### src/rtl/ram_pkg.sv
// rtl/ram_pkg.sv - shared widths and state encoding for the RAM burst master
package ram_pkg;

    localparam int RAM_ADR_W  = 8;
    localparam int RAM_DATA_W = 32;

    typedef enum logic [2:0] {
        ST_IDLE  = 3'd0,
        ST_WRITE = 3'd1,
        ST_READ  = 3'd2,
        ST_DRAIN = 3'd3,
        ST_DONE  = 3'd4
    } state_t;

endpackage

### src/rtl/ram_beat_counter.sv
// rtl/ram_beat_counter.sv - burst address generator and remaining-beat counter
module ram_beat_counter #(
    parameter int ADR_W = 8
) (
    input  logic             clk,
    input  logic             rst,
    input  logic             load,
    input  logic             step,
    input  logic [ADR_W-1:0] load_adr,
    input  logic [ADR_W-1:0] load_len,
    output logic [ADR_W-1:0] adr,
    output logic             last,
    output logic             zero
);

    localparam logic [ADR_W-1:0] ADR_ONE = {{(ADR_W-1){1'b0}}, 1'b1};
    localparam logic [ADR_W:0]   CNT_ONE = {{ADR_W{1'b0}}, 1'b1};

    logic [ADR_W-1:0] adr_q, adr_d;
    // one extra bit so that a full 2^ADR_W-beat burst is representable
    logic [ADR_W:0]   cnt_q, cnt_d;

    // load a new burst, or advance one beat with natural address wrap
    always_comb begin
        adr_d = adr_q;
        cnt_d = cnt_q;
        if (load) begin
            adr_d = load_adr;
            cnt_d = {1'b0, load_len} + CNT_ONE;
        end else if (step && (cnt_q != '0)) begin
            adr_d = adr_q + ADR_ONE;
            cnt_d = cnt_q - CNT_ONE;
        end
    end

    // address and count registers
    always_ff @(posedge clk or posedge rst) begin
        if (rst) begin
            adr_q <= '0;
            cnt_q <= '0;
        end else begin
            adr_q <= adr_d;
            cnt_q <= cnt_d;
        end
    end

    assign adr  = adr_q;
    assign last = (cnt_q == CNT_ONE);
    assign zero = (cnt_q == '0);

endmodule

### src/rtl/ram_burst_master.sv
// rtl/ram_burst_master.sv - command-driven burst read/write master for a synchronous RAM
module ram_burst_master
    import ram_pkg::*;
#(
    parameter int ADR_W  = RAM_ADR_W,
    parameter int DATA_W = RAM_DATA_W
) (
    input  logic              clk,
    input  logic              start,
    input  logic              cmd_valid,
    output logic              cmd_ready,
    input  logic              cmd_wr,
    input  logic [ADR_W-1:0]  cmd_adr,
    input  logic [ADR_W-1:0]  cmd_len,
    input  logic              wr_valid,
    output logic              wr_ready,
    input  logic [DATA_W-1:0] wr_data,
    output logic              rd_valid,
    output logic [DATA_W-1:0] rd_data,
    output logic              rd_last,
    output logic              done,
    output logic              ram_we,
    output logic [ADR_W-1:0]  ram_adr,
    output logic [DATA_W-1:0] ram_din,
    input  logic [DATA_W-1:0] ram_dout
);

    state_t           state_q, state_d;
    logic             cmd_ready_q, cmd_ready_d;
    logic             wr_ready_q, wr_ready_d;
    logic             rd_valid_q, rd_valid_d;
    logic             rd_last_q, rd_last_d;
    logic             done_q, done_d;

    logic             cnt_load;
    logic             cnt_step;
    logic [ADR_W-1:0] cur_adr;
    logic             cnt_last;
    logic             cnt_zero;
    logic             beat_wr;

    ram_beat_counter #(
        .ADR_W (ADR_W)
    ) u_beat_counter (
        .clk      (clk),
        .rst      (start),
        .load     (cnt_load),
        .step     (cnt_step),
        .load_adr (cmd_adr),
        .load_len (cmd_len),
        .adr      (cur_adr),
        .last     (cnt_last),
        .zero     (cnt_zero)
    );

    // a write beat lands on the RAM in the same cycle it is offered
    assign beat_wr = (state_q == ST_WRITE) && wr_valid && !cnt_zero;

    // next-state and registered-output decode
    always_comb begin
        state_d  = state_q;
        cnt_load = 1'b0;
        cnt_step = 1'b0;
        case (state_q)
            ST_IDLE: begin
                if (cmd_valid && cmd_ready_q) begin
                    cnt_load = 1'b1;
                    state_d  = cmd_wr ? ST_WRITE : ST_READ;
                end
            end
            ST_WRITE: begin
                if (beat_wr) begin
                    cnt_step = 1'b1;
                    if (cnt_last) state_d = ST_DONE;
                end
            end
            ST_READ: begin
                cnt_step = !cnt_zero;
                if (cnt_last || cnt_zero) state_d = ST_DRAIN;
            end
            ST_DRAIN: state_d = ST_DONE;
            ST_DONE:  state_d = ST_IDLE;
            default:  state_d = ST_IDLE;
        endcase
        cmd_ready_d = (state_d == ST_IDLE);
        wr_ready_d  = (state_d == ST_WRITE);
        // RAM data for an address issued now appears next cycle
        rd_valid_d  = (state_q == ST_READ);
        rd_last_d   = (state_q == ST_READ) && (state_d == ST_DRAIN);
        done_d      = (state_d == ST_DONE);
    end

    // state and registered handshake/status outputs
    always_ff @(posedge clk or posedge start) begin
        if (start) begin
            state_q     <= ST_IDLE;
            cmd_ready_q <= 1'b0;
            wr_ready_q  <= 1'b0;
            rd_valid_q  <= 1'b0;
            rd_last_q   <= 1'b0;
            done_q      <= 1'b0;
        end else begin
            state_q     <= state_d;
            cmd_ready_q <= cmd_ready_d;
            wr_ready_q  <= wr_ready_d;
            rd_valid_q  <= rd_valid_d;
            rd_last_q   <= rd_last_d;
            done_q      <= done_d;
        end
    end

    assign cmd_ready = cmd_ready_q;
    assign wr_ready  = wr_ready_q;
    assign rd_valid  = rd_valid_q;
    assign rd_last   = rd_last_q;
    assign done      = done_q;
    assign rd_data   = rd_valid_q ? ram_dout : '0;
    assign ram_we    = beat_wr;
    assign ram_din   = beat_wr ? wr_data : '0;
    assign ram_adr   = ((state_q == ST_WRITE) || (state_q == ST_READ)) ? cur_adr : '0;

endmodule

### config.mk
export PLATFORM = ihp-sg13g2
export DESIGN_NAME = ram_burst_master
export DESIGN_NICKNAME = d
export VERILOG_FILES = /design/src/rtl/ram_pkg.sv /design/src/rtl/ram_beat_counter.sv /design/src/rtl/ram_burst_master.sv
export SDC_FILE = /design/constraint.sdc
export NUM_CORES = 1
export LEC_CHECK = 0
export BUFFER_PORTS_ARGS = -buffer_cell sg13g2_buf_2
export CAP_MARGIN = 20
export CELL_PAD_IN_SITES_DETAIL_PLACEMENT = 1
export CELL_PAD_IN_SITES_GLOBAL_PLACEMENT = 1
export CORE_MARGIN = 20
export CORE_UTILIZATION = 29
export DETAILED_ROUTE_END_ITERATION = 6
export GPL_ROUTABILITY_DRIVEN = 0
export PLACE_DENSITY_LB_ADDON = 0.1
export SYNTH_ARGS = -nofsm -noshare
export SYNTH_HDL_FRONTEND = slang
export SYNTH_SLANG_ARGS = --single-unit
### constraint.sdc
create_clock -name clk -period 1.44 [get_ports clk]
set_clock_uncertainty 0.15 [all_clocks]
set_input_delay 0.144 -clock clk [delete_from_list [all_inputs] [get_ports clk]]
set_output_delay 0.144 -clock clk [all_outputs]
set_load 0.02 [all_outputs]
[After elaboration in Yosys (flattened, before gate mapping)]
Index checks and enable logic that the tools add are counted.
Widths: inputs -> output; s select.
Storage, ports and cells
  register bits after elaboration: 25
  input bits: 85
  word-level logic and storage cells: 48
Operators by class
  $add $sub $neg: 3
  equal/unequal tests: 7
  multiplexer cells: 17
  reductions and logical operators: 13
Operator list (number)
  $mux 32: 2
  $mux 8: 3
  $mux 9: 2
  $mux 3: 4
  $pmux 3 s4: 1
  $add 8x1->9 const B: 1
  $eq 3x2->1 const B: 3
  $eq 9x1->1 const B: 1
  $logic_not 9->1: 1
  $reduce_bool 9->1: 1
  $sub 9x1->9 const B: 1
  $add 8x1->8 const B: 1
  $eq 3x1->1 const B: 2
  $logic_not 3->1: 2
  $logic_and 1x1->1: 5
  $eq 3x3->1 const B: 1
  $mux 1: 3
  $logic_or 1x1->1: 2
  $mux 2: 1
  $pmux 1 s2: 1
  $reduce_bool 2->1: 1
  $logic_not 1->1: 1

[Depth between registers and ports, before layout]
Gate-level depths: netlist (run 1).
  depth after elaboration: 8
  gate-level depth with buffers: 7
  mapped depth without buffers: 5

[By module]
From an unflattened synthesis (run 1), not the netlist that was laid out.
Second synthesis, totals
  cell total of the unflattened synthesis: 240
  area, all modules: 3345.7 um2
By module, submodules not included
  ram_beat_counter: times used 1, cells each 124, area each 1957.7 um2
  ram_burst_master: times used 1, cells each 116, area each 1388.0 um2

[Worst setup path before layout (run 1)]
Ideal clock, no wire load.
  kind: reg-to-output
  start point: reg u_beat_counter.cnt_q[0]
  end point: out ram_din[22]
  arrival time: 1039 ps
  slack: 107 ps
  cell stages (with the launch flop): 8
  path through: dfrbpq_1 -> nor4_2 -> nand3_1 -> buf_4 -> and4_1 -> buf_8 -> buf_16 -> and2_1
Between the ends
  longest elaborated chain between the ends: 4
RTL lines
  start: declaration: line ram_beat_counter.sv:21  | logic [ADR_W:0] cnt_q, cnt_d;
  start signal: assignment: line ram_beat_counter.sv:43  | cnt_q <= cnt_d;
  $logic_not 9->1: line ram_beat_counter.sv:49  | assign zero = (cnt_q == '0);
  $logic_not 1->1: line ram_burst_master.sv:57  | assign beat_wr = (state_q == ST_WRITE) && wr_valid && !cnt_zero;
  $logic_and 1x1->1: line ram_burst_master.sv:57
  named net ram_we: line ram_burst_master.sv:22  | output logic ram_we,
  $mux 32: line ram_burst_master.sv:119  | assign ram_din = beat_wr ? wr_data : '0;
  end: declaration: line ram_burst_master.sv:24  | output logic [DATA_W-1:0] ram_din,
The timed path passes the listed nets, and every way through them passes these cells.

[Worst setup path in the final report (run 1)]
  start point: reg state_q[0]
  end point: out ram_din[7]
Between the ends
  longest elaborated chain between the ends: 4
RTL lines
  start: declaration: line ram_burst_master.sv:28  | state_t state_q, state_d;
  start signal: assignment: line ram_burst_master.sv:103  | state_q <= state_d;
  $eq 3x1->1: line ram_burst_master.sv:57
  $logic_and 1x1->1 (2 in a row): line ram_burst_master.sv:57
  $mux 32: line ram_burst_master.sv:119
No other way between the ends.

==> impl_metrics.yaml, run 1 <==
sta:
  finalHoldViolCount: 0
  tightest_slew_ns: 0.237
  slew_violations: 0
  maxSlewHeadroom_pct: 90.5
  fin_ws_ns: -0.0344
  rsz0062_at_grt: "true"
  fmax_mhz: 678
  setup_violations: 31
  finalCritPeriodShare_pct: 102
  fin_crit_ns: 1.47
  drv_fanout: 0
floorplanning:
  die_x_um: 147
  std_cell_rows: 27
  core_um2: 10800
  io_pins: 163
  die-area_um2: 21500
  die_height_um: 147
  taps: 0
  start_util_pct: 30.4
hold_path:
  min-delay-path-class: "in -> reg"
cells_and_area:
  fin_area_um2: 5570
  syn_to_final_growth_pct: 69.2
  antenna_cells: 0
  fin_nets: 510
  drive_gt1_share_pct: 44.4
synthesis:
  synth_seq_cells: 24
  netlist_area_um2: 3290
  syn_avg_cell_area_um2: 14.6
  ys_warn_count: 1
  ys_seq_area_share_pct: 35.7
  yosys.area.top_type_share_pct: 35.7
  ys_top_cells_by_area: "dfrbpq_1, and2_1, buf_16"
  ys_types: 31
  mappedNetlistNets: 311
  synth_top_area_cell: "dfrbpq_1"
  netlist_instances: 226
pwr:
  p_total_w: 0.00388
  ir_drop_v: 0.00604
  leakagePower_nw: 340
  p_per_area_nw_per_um2: 696
outcome:
  violations: "setup timing"
  status: "finished, violations left"
setup_path:
  reg2reg_slack_ns: 0.05
  worstPathRequired_ns: 1.15
  crit_start: "state_q[0]"
  rr_endpoint: "u_beat_counter.cnt_q[7]"
  cp.arrival_ns: 1.18
  startpoint_type: "register"
  end_kind: "output port"
  worstSetupEndpoint: "ram_din[7]"
  worstSetupPathType: "reg -> out"
  r2r_cells: 5
  r2r_start: "done"
  worst-path-max-fanout: 7
detailed_routing:
  vias: 2133
  wire_per_inst_um: 27.9
  wl_metal3_um: 4720
  wl_metal2_um: 7030
  wl_metal4_um: 50
  detail-route-antenna-nets: 0
  avgViaCountPerCell: 5.04
  dr.first_iter.drc_count: 68
  drcViolationCount: 0
  firstDrtPassIters: 6
  finalWirelength_um: 11800
global_route:
  grt_pass1_vias: 2262
  track_usage_pct: 6.86
  grt_antenna_before_repair: 0
  grt_pass1_wl_um: 16300
  grt_max_degree: 9
  globalRouteOverflowTotal: 0
placed_design:
  dpl_worst_slack_ns: 0.0664
  port_buffers: 162
  post_dp_cell_area_um2: 4740
  hpwl_um: 9760
clock_tree:
  cts.path.max_buffers: 2
  cts_tree: "built"
  root_buffer: "buf_4"
  numCtsBuffers: 5
  htree_levels: 2
  clk_transition_reported_paths_ns: 0.05
  insertion_delay_ns: 0.19
  cts.sinks: 24
job:
  timing.max_cap.violations: 0
==> what timing repair did <==
item,in CTS,in global routing
hold buffers,10,0
setup buffers,1,4
endpoints found under the setup margin,29,48
resized for setup,9,43
hold endpoints to repair,10,0
pin swaps,2,33
==> state kept, by name, summed over array words and instances, names as in the netlist <==
name                  flops
cmd_ready                 1
state_q                   2
wr_ready                  1
rd_valid                  1
u_beat_counter.cnt_q      9
rd_last                   1
done                      1
u_beat_counter.adr        8
==> routing by layer <==
layer | vias up | GRT usage [%] | share of wire, %
Metal5 | - | 0 | 0
Metal3 | 9 | 10.1 | 40
Metal4 | 0 | 0 | 0.42
Metal2 | 964 | 18.3 | 60
Metal1 | 1160 | - | -
==> logic make-up (layout without fill, tap and decap cells) <==
family,Yosys count,in the layout,synth area share (%)
muxes,6,6,3.31
buffers and inverters,20,217,8.32
xor gates and xnor gates,14,14,6.17
DFF,24,24,35.7
and+or+nand+nor,136,136,38.2
AOI/OAI and AO/OA,26,26,8.32
==> cell usage in the layout (no fill, tap or decap), types with 8 or more instances in the layout <==
cell / synthesis / layout
buf_1: 6 / 21
dfrbpq_1: 24 / 21
buf_2: 2 / 137
and2_1: 78 / 78
nand2_1: 15 / 15
xor2_1: 8 / 8
buf_8: 1 / 37
nand3_1: 12 / 12
o21ai_1: 11 / 11
dlygate4sd3_1: 0 / 10
==> power breakdown <==
part | switching, W | internal [W]
Sequential | 0.000175 | 0.00133
Clock | 0.000145 | 0.000128
Combinational | 0.00103 | 0.00108
Total | 0.00135 | 0.00253
==> synth_stat cells <==
cell type and number:
nor3_2 1, a22oi_1 3, buf_2 2, dfrbpq_1 24, or2_2 1, nand3b_1 2
nor3_1 3, a221oi_1 1, buf_1 6, or2_1 1, a21oi_1 4, nor4_2 1
nand4_1 4, nand3_1 12, nor2_1 5, buf_16 3, xnor2_1 6, mux2_1 6
nor2b_1 4, xor2_1 8, inv_1 7, nand2_1 15, o21ai_1 11, buf_8 1
buf_4 1, a21oi_2 1, nand2b_1 4, and4_1 4, and2_1 78, nor4_1 1
a21o_1 6
==> stage by stage <==
stage               std cells  TNS (ns)  hold slack (ns)  utilization (%)
floorplan                 226         0           0.0730                -
global placement          403         0            0.155             43.7
detailed placement        403         0            0.157             43.7
CTS                       419   -0.0120          0.00878             46.2
global route              423     -3.29          0.00470             51.5
finish                    423    -0.465           0.0130             51.5
==> worst min-delay path by stage <==
stage / slack (ns) / endpoint / from / cells after the start
floorplan: 0.07 / u_beat_counter.cnt_q[0] / cmd_len[0] / 1
global placement: 0.15 / u_beat_counter.adr[2] / cmd_adr[2] / 3
detailed placement: 0.16 / cmd_ready / done / 1
CTS: 0.009 / state_q[1] / cmd_wr / 3
global route: 0.005 / state_q[1] / cmd_wr / 3
finish: 0.01 / state_q[1] / cmd_wr / 3
==> critical path, cell delays in order (launching register included) <==
cell,delay (ns)
dfrbpq_2,0.22
nor2b_2,0.13
and4_2,0.31
buf_8,0.12
and2_1,0.11
buf_8,0.09
==> final cells by class <==
| cell class | count | area (um2) |
|---|---|---|
| sequential | 24 | 1180 |
| clock buffer | 5 | 72.6 |
| timing repair buffer | 205 | 2430 |
| inverter | 7 | 38.1 |
| fill | 799 | 5250 |
| multi-input combinational | 182 | 1850 |
Power figures use the tool's default switching activity.
==> run 2: changes to the inputs <==
- PLACE_DENSITY: not set -> 0.89
- PLACE_DENSITY_LB_ADDON: 0.1 -> not set
- REMOVE_ABC_BUFFERS: not set -> 1
==> impl_metrics.yaml, run 2 (synthesis results as in run 1) <==
setup_path:
  worstSetupPathType: "reg -> out"
  rr_endpoint: "u_beat_counter.adr[3]"
  r2r_start: "done"
  startpoint_type: "register"
  cpPeakStageDelay_ns: 0.19
  cp.arrival_ns: 1.11
  crit_start: "u_beat_counter.cnt_q[1]"
  worst-path-stages: 6
  end_kind: "output port"
  reg2reg_slack_ns: 0.06
  worstSetupEndpoint: "ram_din[1]"
  worstPathRequired_ns: 1.15
  crit_chain: "nor4_2 > nand3_1 > and4_2 > buf_4 > and2_1 > buf_2"
  slowest_stage: "dfrbpq_2"
  r2r_cells: 5
  cpLargestDelayFamily: "simple AND/OR/NAND/NOR gates"
  worst-path-max-fanout: 8
  critPathBufInv: 2
global_route:
  grt_max_degree: 9
  grt_pass1_vias: 2218
  grt_pass1_wl_um: 16800
  globalRouteOverflowTotal: 0
  grt_antenna_before_repair: 0
  track_usage_pct: 7.18
sta:
  setup_violations: 0
  drv_fanout: 0
  tns_ns: 0
  tightest_slew_ns: 0.227
  maxSlewHeadroom_pct: 91.0
  finalHoldViolCount: 0
  rsz0062_at_grt: "true"
  fmax_mhz: 710
  fin_crit_ns: 1.41
  finalCritPeriodShare_pct: 97.8
  slew_violations: 0
  hold-worst-slack_ns: 0.0245
floorplanning:
  taps: 0
  die_height_um: 147
  start_util_pct: 30.4
  io_pins: 163
  die-area_um2: 21500
  std_cell_rows: 27
  core_um2: 10800
  die_x_um: 147
cells_and_area:
  layout_commonest_cell: "buf_2"
  syn_to_final_growth_pct: 54.0
  regArea_um2: 1180
  antenna_cells: 0
  drive_gt1_share_pct: 44.5
  largest_register_ffs: 9
  multi_input_area_um2: 1850
  num-fill-cells: 823
  largest_register: "u_beat_counter.cnt_q"
  layout_common_cells: "buf_2, and2_1, buf_1"
  fin_nets: 509
  stdcell_count: 422
pwr:
  p_total_w: 0.00365
  p_per_area_nw_per_um2: 719
  clockPowerShare_pct: 7.1
  leakagePower_nw: 350
  p_switching_w: 0.00131
  p_seq_share_pct: 41.0
  ir_drop_v: 0.00898
  power.internal_w: 0.00234
  sw_frac_of_total_pct: 35.9
  power_frac_comb_pct: 51.9
detailed_routing:
  dr.first_iter.drc_count: 73
  vias: 2158
  avgViaCountPerCell: 5.11
  wl_metal3_um: 4940
  drcViolationCount: 0
  wl_metal4_um: 101
  detail-route-antenna-nets: 0
  finalWirelength_um: 11800
  wl_metal2_um: 6800
  firstDrtPassIters: 4
  wire_per_inst_um: 28.1
clock_tree:
  htree_levels: 2
  cts.sinks: 24
  insertion_delay_ns: 0.19
  clk_transition_reported_paths_ns: 0.04
  numCtsBuffers: 5
  root_buffer: "buf_4"
  cts_tree: "built"
  cts.path.max_buffers: 2
outcome:
  status: "finished clean"
placed_design:
  hpwl_um: 10300
  port_buffers: 162
  place_inst: 402
job:
  timing.max_cap.violations: 0
hold_path:
  min-delay-path-class: "in -> reg"
## run 2: changes by cell type in the layout (fill, tap and decap cells not counted)
cell / before / now
buf_8: 37 / 2
buf_4: 5 / 7
buf_1: 21 / 22
dfrbpq_1: 21 / 20
a21oi_2: 1 / 2
a21oi_1: 4 / 3
buf_2: 137 / 168
dfrbpq_2: 3 / 4
## run 2: per-stage QoR
step / area, um2 / worst slack (ns) / util (%)
floorplan: 3060 / -0.898 / -
global placement: 4750 / 0.144 / 43.8
detailed placement: 4750 / 0.0701 / 43.8
CTS: 5020 / 0.00360 / 46.4
global route: 5070 / -0.0695 / 46.8
finish: 5070 / 0.0312 / 46.8
## run 2: how the worst min path moves through the flow
stage	slack, ns	cells past startpoint	startpoint	endpoint
global route	0.02	3	cmd_wr	state_q[1]
CTS	0.02	3	cmd_wr	state_q[1]
finish	0.02	3	cmd_wr	state_q[1]
floorplan	0.07	1	cmd_len[0]	u_beat_counter.cnt_q[0]
global placement	0.15	3	cmd_adr[7]	u_beat_counter.adr[7]
detailed placement	0.16	3	cmd_adr[2]	u_beat_counter.adr[2]
## run 2: area by class of cell
cell class | count | area share, %
sequential | 24 | 23.3
clock buffer | 5 | 1.43
multi-input combinational | 182 | 36.6
timing repair buffer | 204 | 37.9
inverter | 7 | 0.751
## run 2: what timing repair did
action	CTS	global route
setup buffers	2	3
resized for setup	10	5
setup endpoints to repair	39	37
endpoints found under the hold margin	10	0
hold buffers	10	0
pin swaps	3	3
## run 2: per-layer routing
| layer | global-route usage (%) | vias up | part of all wire, % |
|---|---|---|---|
| Metal3 | 10.2 | 14 | 42 |
| Metal1 | - | 1156 | - |
| Metal2 | 19.7 | 988 | 57 |
| Metal5 | 0 | - | 0 |
| Metal4 | 0 | 0 | 0.85 |
## run 2: tightest hold or removal path, stage by stage
cell	delay [ns]
buf_2	0.06
inv_1	0.03
a21o_1	0.10
## run 2: power by group through the flow
stage	clock [W]	sequential, W	combinational (W)
finish	0.000260	0.00149	0.00189
global route	0.000300	0.00152	0.00205
CTS	0.000269	0.00150	0.00188
detailed placement	0	0.00151	0.00182
global placement	0	0.00149	0.00176
floorplan	0	0.00152	0.00103
==> run 3: changes to the inputs <==
- ABC_AREA: not set -> 1
- PLACE_DENSITY: 0.89 -> 0.9
- REMOVE_ABC_BUFFERS: 1 -> not set
==> impl_metrics.yaml, run 3 <==
job:
  timing.max_cap.violations: 0
clock_tree:
  insertion_delay_ns: 0.20
  cts_tree: "built"
  hold_buffers: 0
  numCtsBuffers: 5
  clk_transition_reported_paths_ns: 0.05
  cts.path.max_buffers: 2
  root_buffer: "buf_4"
  cts.sinks: 24
  htree_levels: 2
synthesis:
  synth_ff_type: "dfrbpq_1"
  ys_warn_count: 1
  synth_common_cells: "inv_1, nand2_1, nor2b_1"
  ys_types: 22
  synth_top_area_cell: "dfrbpq_1"
  ys_seq_area_share_pct: 33.2
  ys_top_cells_by_area: "dfrbpq_1, nand2_1, inv_1"
  synth_seq_cells: 24
  netlist_instances: 320
  yosys.area.top_type_share_pct: 33.2
  netlist_area_um2: 3540
  syn_avg_cell_area_um2: 11.1
  mappedNetlistNets: 405
  synth_most_common_cell: "inv_1"
global_route:
  grt_pass1_vias: 2759
  globalRouteOverflowTotal: 0
  grt_antenna_before_repair: 0
  track_usage_pct: 8.03
  grt_pass1_wl_um: 20100
  grt_max_degree: 9
floorplanning:
  die_x_um: 150
  std_cell_rows: 28
  die_height_um: 150
  taps: 0
  die-area_um2: 22600
  core_um2: 11600
  io_pins: 163
  start_util_pct: 30.4
cells_and_area:
  fin_nets: 625
  utilization_pct: 51.6
  antenna_cells: 0
  largest_register_ffs: 9
  layout_commonest_cell: "buf_2"
  syn_to_final_growth_pct: 69.6
  largest_register: "u_beat_counter.cnt_q"
  drive_gt1_share_pct: 43.7
  layout_common_cells: "buf_2, inv_1, nand2_1"
pwr:
  leakagePower_nw: 334
  p_total_w: 0.00453
  p_per_area_nw_per_um2: 755
  ir_drop_v: 0.00905
setup_path:
  worst-path-max-fanout: 8
  crit_start: "u_beat_counter.cnt_q[4]"
  r2r_start: "u_beat_counter.cnt_q[4]"
  worstSetupPathType: "reg -> reg"
  startpoint_type: "register"
  end_kind: "register"
  cp.arrival_ns: 1.62
  worstPathRequired_ns: 1.36
  r2r_cells: 12
detailed_routing:
  avgViaCountPerCell: 5.51
  wire_per_inst_um: 31.0
  finalWirelength_um: 16700
  vias: 2965
  dr.first_iter.drc_count: 207
  firstDrtPassIters: 4
  detail-route-antenna-nets: 0
  drcViolationCount: 0
hold_path:
  min-delay-path-class: "in -> reg"
  hold_depth: 3
  holdCritStartpoint: "cmd_wr"
placed_design:
  hpwl_um: 11500
  port_buffers: 162
sta:
  fin_ws_ns: -0.256
  drv_fanout: 0
  finalCritPeriodShare_pct: 118
  finalHoldViolCount: 0
  fin_crit_ns: 1.70
  slew_violations: 0
  fmax_mhz: 590
  rsz0062_at_grt: "true"
  setup_violations: 55
  tns_ns: -9.84
  tightest_slew_ns: 0.291
  maxSlewHeadroom_pct: 88.4
outcome:
  violations: "setup timing"
  status: "finished, violations left"
-- run 3: cell count changes after synthesis, sizes merged, moves of 19 or more --
| cell | change |
|---|---|
| o21ai | +19 |
| nor2b | +33 |
| and2 | -78 |
| nand2 | +53 |
| inv | +61 |
| nor2 | +24 |
-- run 3: metal layers --
metal   share of wire, %  up-vias  track usage, %  wire [um]
Metal5             0.018        -               0          3
Metal2                58     1410            23.1       9750
Metal1                 -     1421               -          -
Metal4               6.1        2          0.0828       1010
Metal3                35      132            10.5       5920
-- run 3: cell type report --
type,count,area (um2)
Fill cell,921,5630
Timing Repair Buffer,227,2420
Inverter,68,372
Sequential cell,24,1190
Multi-Input combinational cell,214,1950
Clock buffer,5,72.6
-- run 3: worst max-delay path, cell delays in order (launching register included) --
cell      delay [ns]
dfrbpq_2        0.20
nor2_2          0.08
nand3_1         0.13
nor2_2          0.13
nand2_2         0.11
buf_2           0.10
buf_8           0.08
a21oi_2         0.08
nand2_2         0.14
buf_2           0.13
buf_8           0.09
o21ai_1         0.05
o21ai_1         0.10
-- run 3: worst paths after layout --
kind | slack [ns] | end
worst max-delay path | -0.26 | u_beat_counter.cnt_q[4]
worst min-delay path | 0.05 | state_q[0]
worst max register to register | -0.26 | u_beat_counter.cnt_q[4]
worst min register to register | 0.18 | u_beat_counter.cnt_q[6]
max in group asynchronous | 0.70 | rd_last
min in group asynchronous | 0.11 | u_beat_counter.cnt_q[6]
-- run 3: timing repair --
item | in CTS | in global routing
resized for setup | 27 | 60
setup endpoints to repair | 34 | 62
pin swaps | 4 | 8
setup buffers | 22 | 16
-- run 3: cell families (layout without fill, tap and decap cells) --
family | Yosys count | in the layout | synth area share [%]
AOI/OAI and AO/OA | 39 | 39 | 10.1
xor gates and xnor gates | 5 | 5 | 2.05
buffers and inverters | 82 | 300 | 14.4
DFF | 24 | 24 | 33.2
and+or+nand+nor | 170 | 170 | 40.2
-- run 3: metrics by stage --
step | std cells | cell area (um2) | hold WS, ns | worst slack, ns
6_report | 538 | 6000 | 0.0546 | -0.256
5_1_grt | 538 | 6000 | 0.0644 | -0.308
4_1_cts | 526 | 5460 | 0.0205 | -0.0197
3_5_place_dp | 499 | 5110 | 0.149 | -0.0809
3_3_place_gp | 499 | 5110 | 0.145 | 0.0464
2_1_floorplan | 320 | 3540 | 0.126 | 0.203
-- run 3: power by group --
group          internal [W]  switching, W  total, W
Clock              0.000129      0.000160  0.000289
Sequential          0.00132      0.000146   0.00147
Combinational       0.00118       0.00159   0.00277
Total               0.00263       0.00190   0.00453
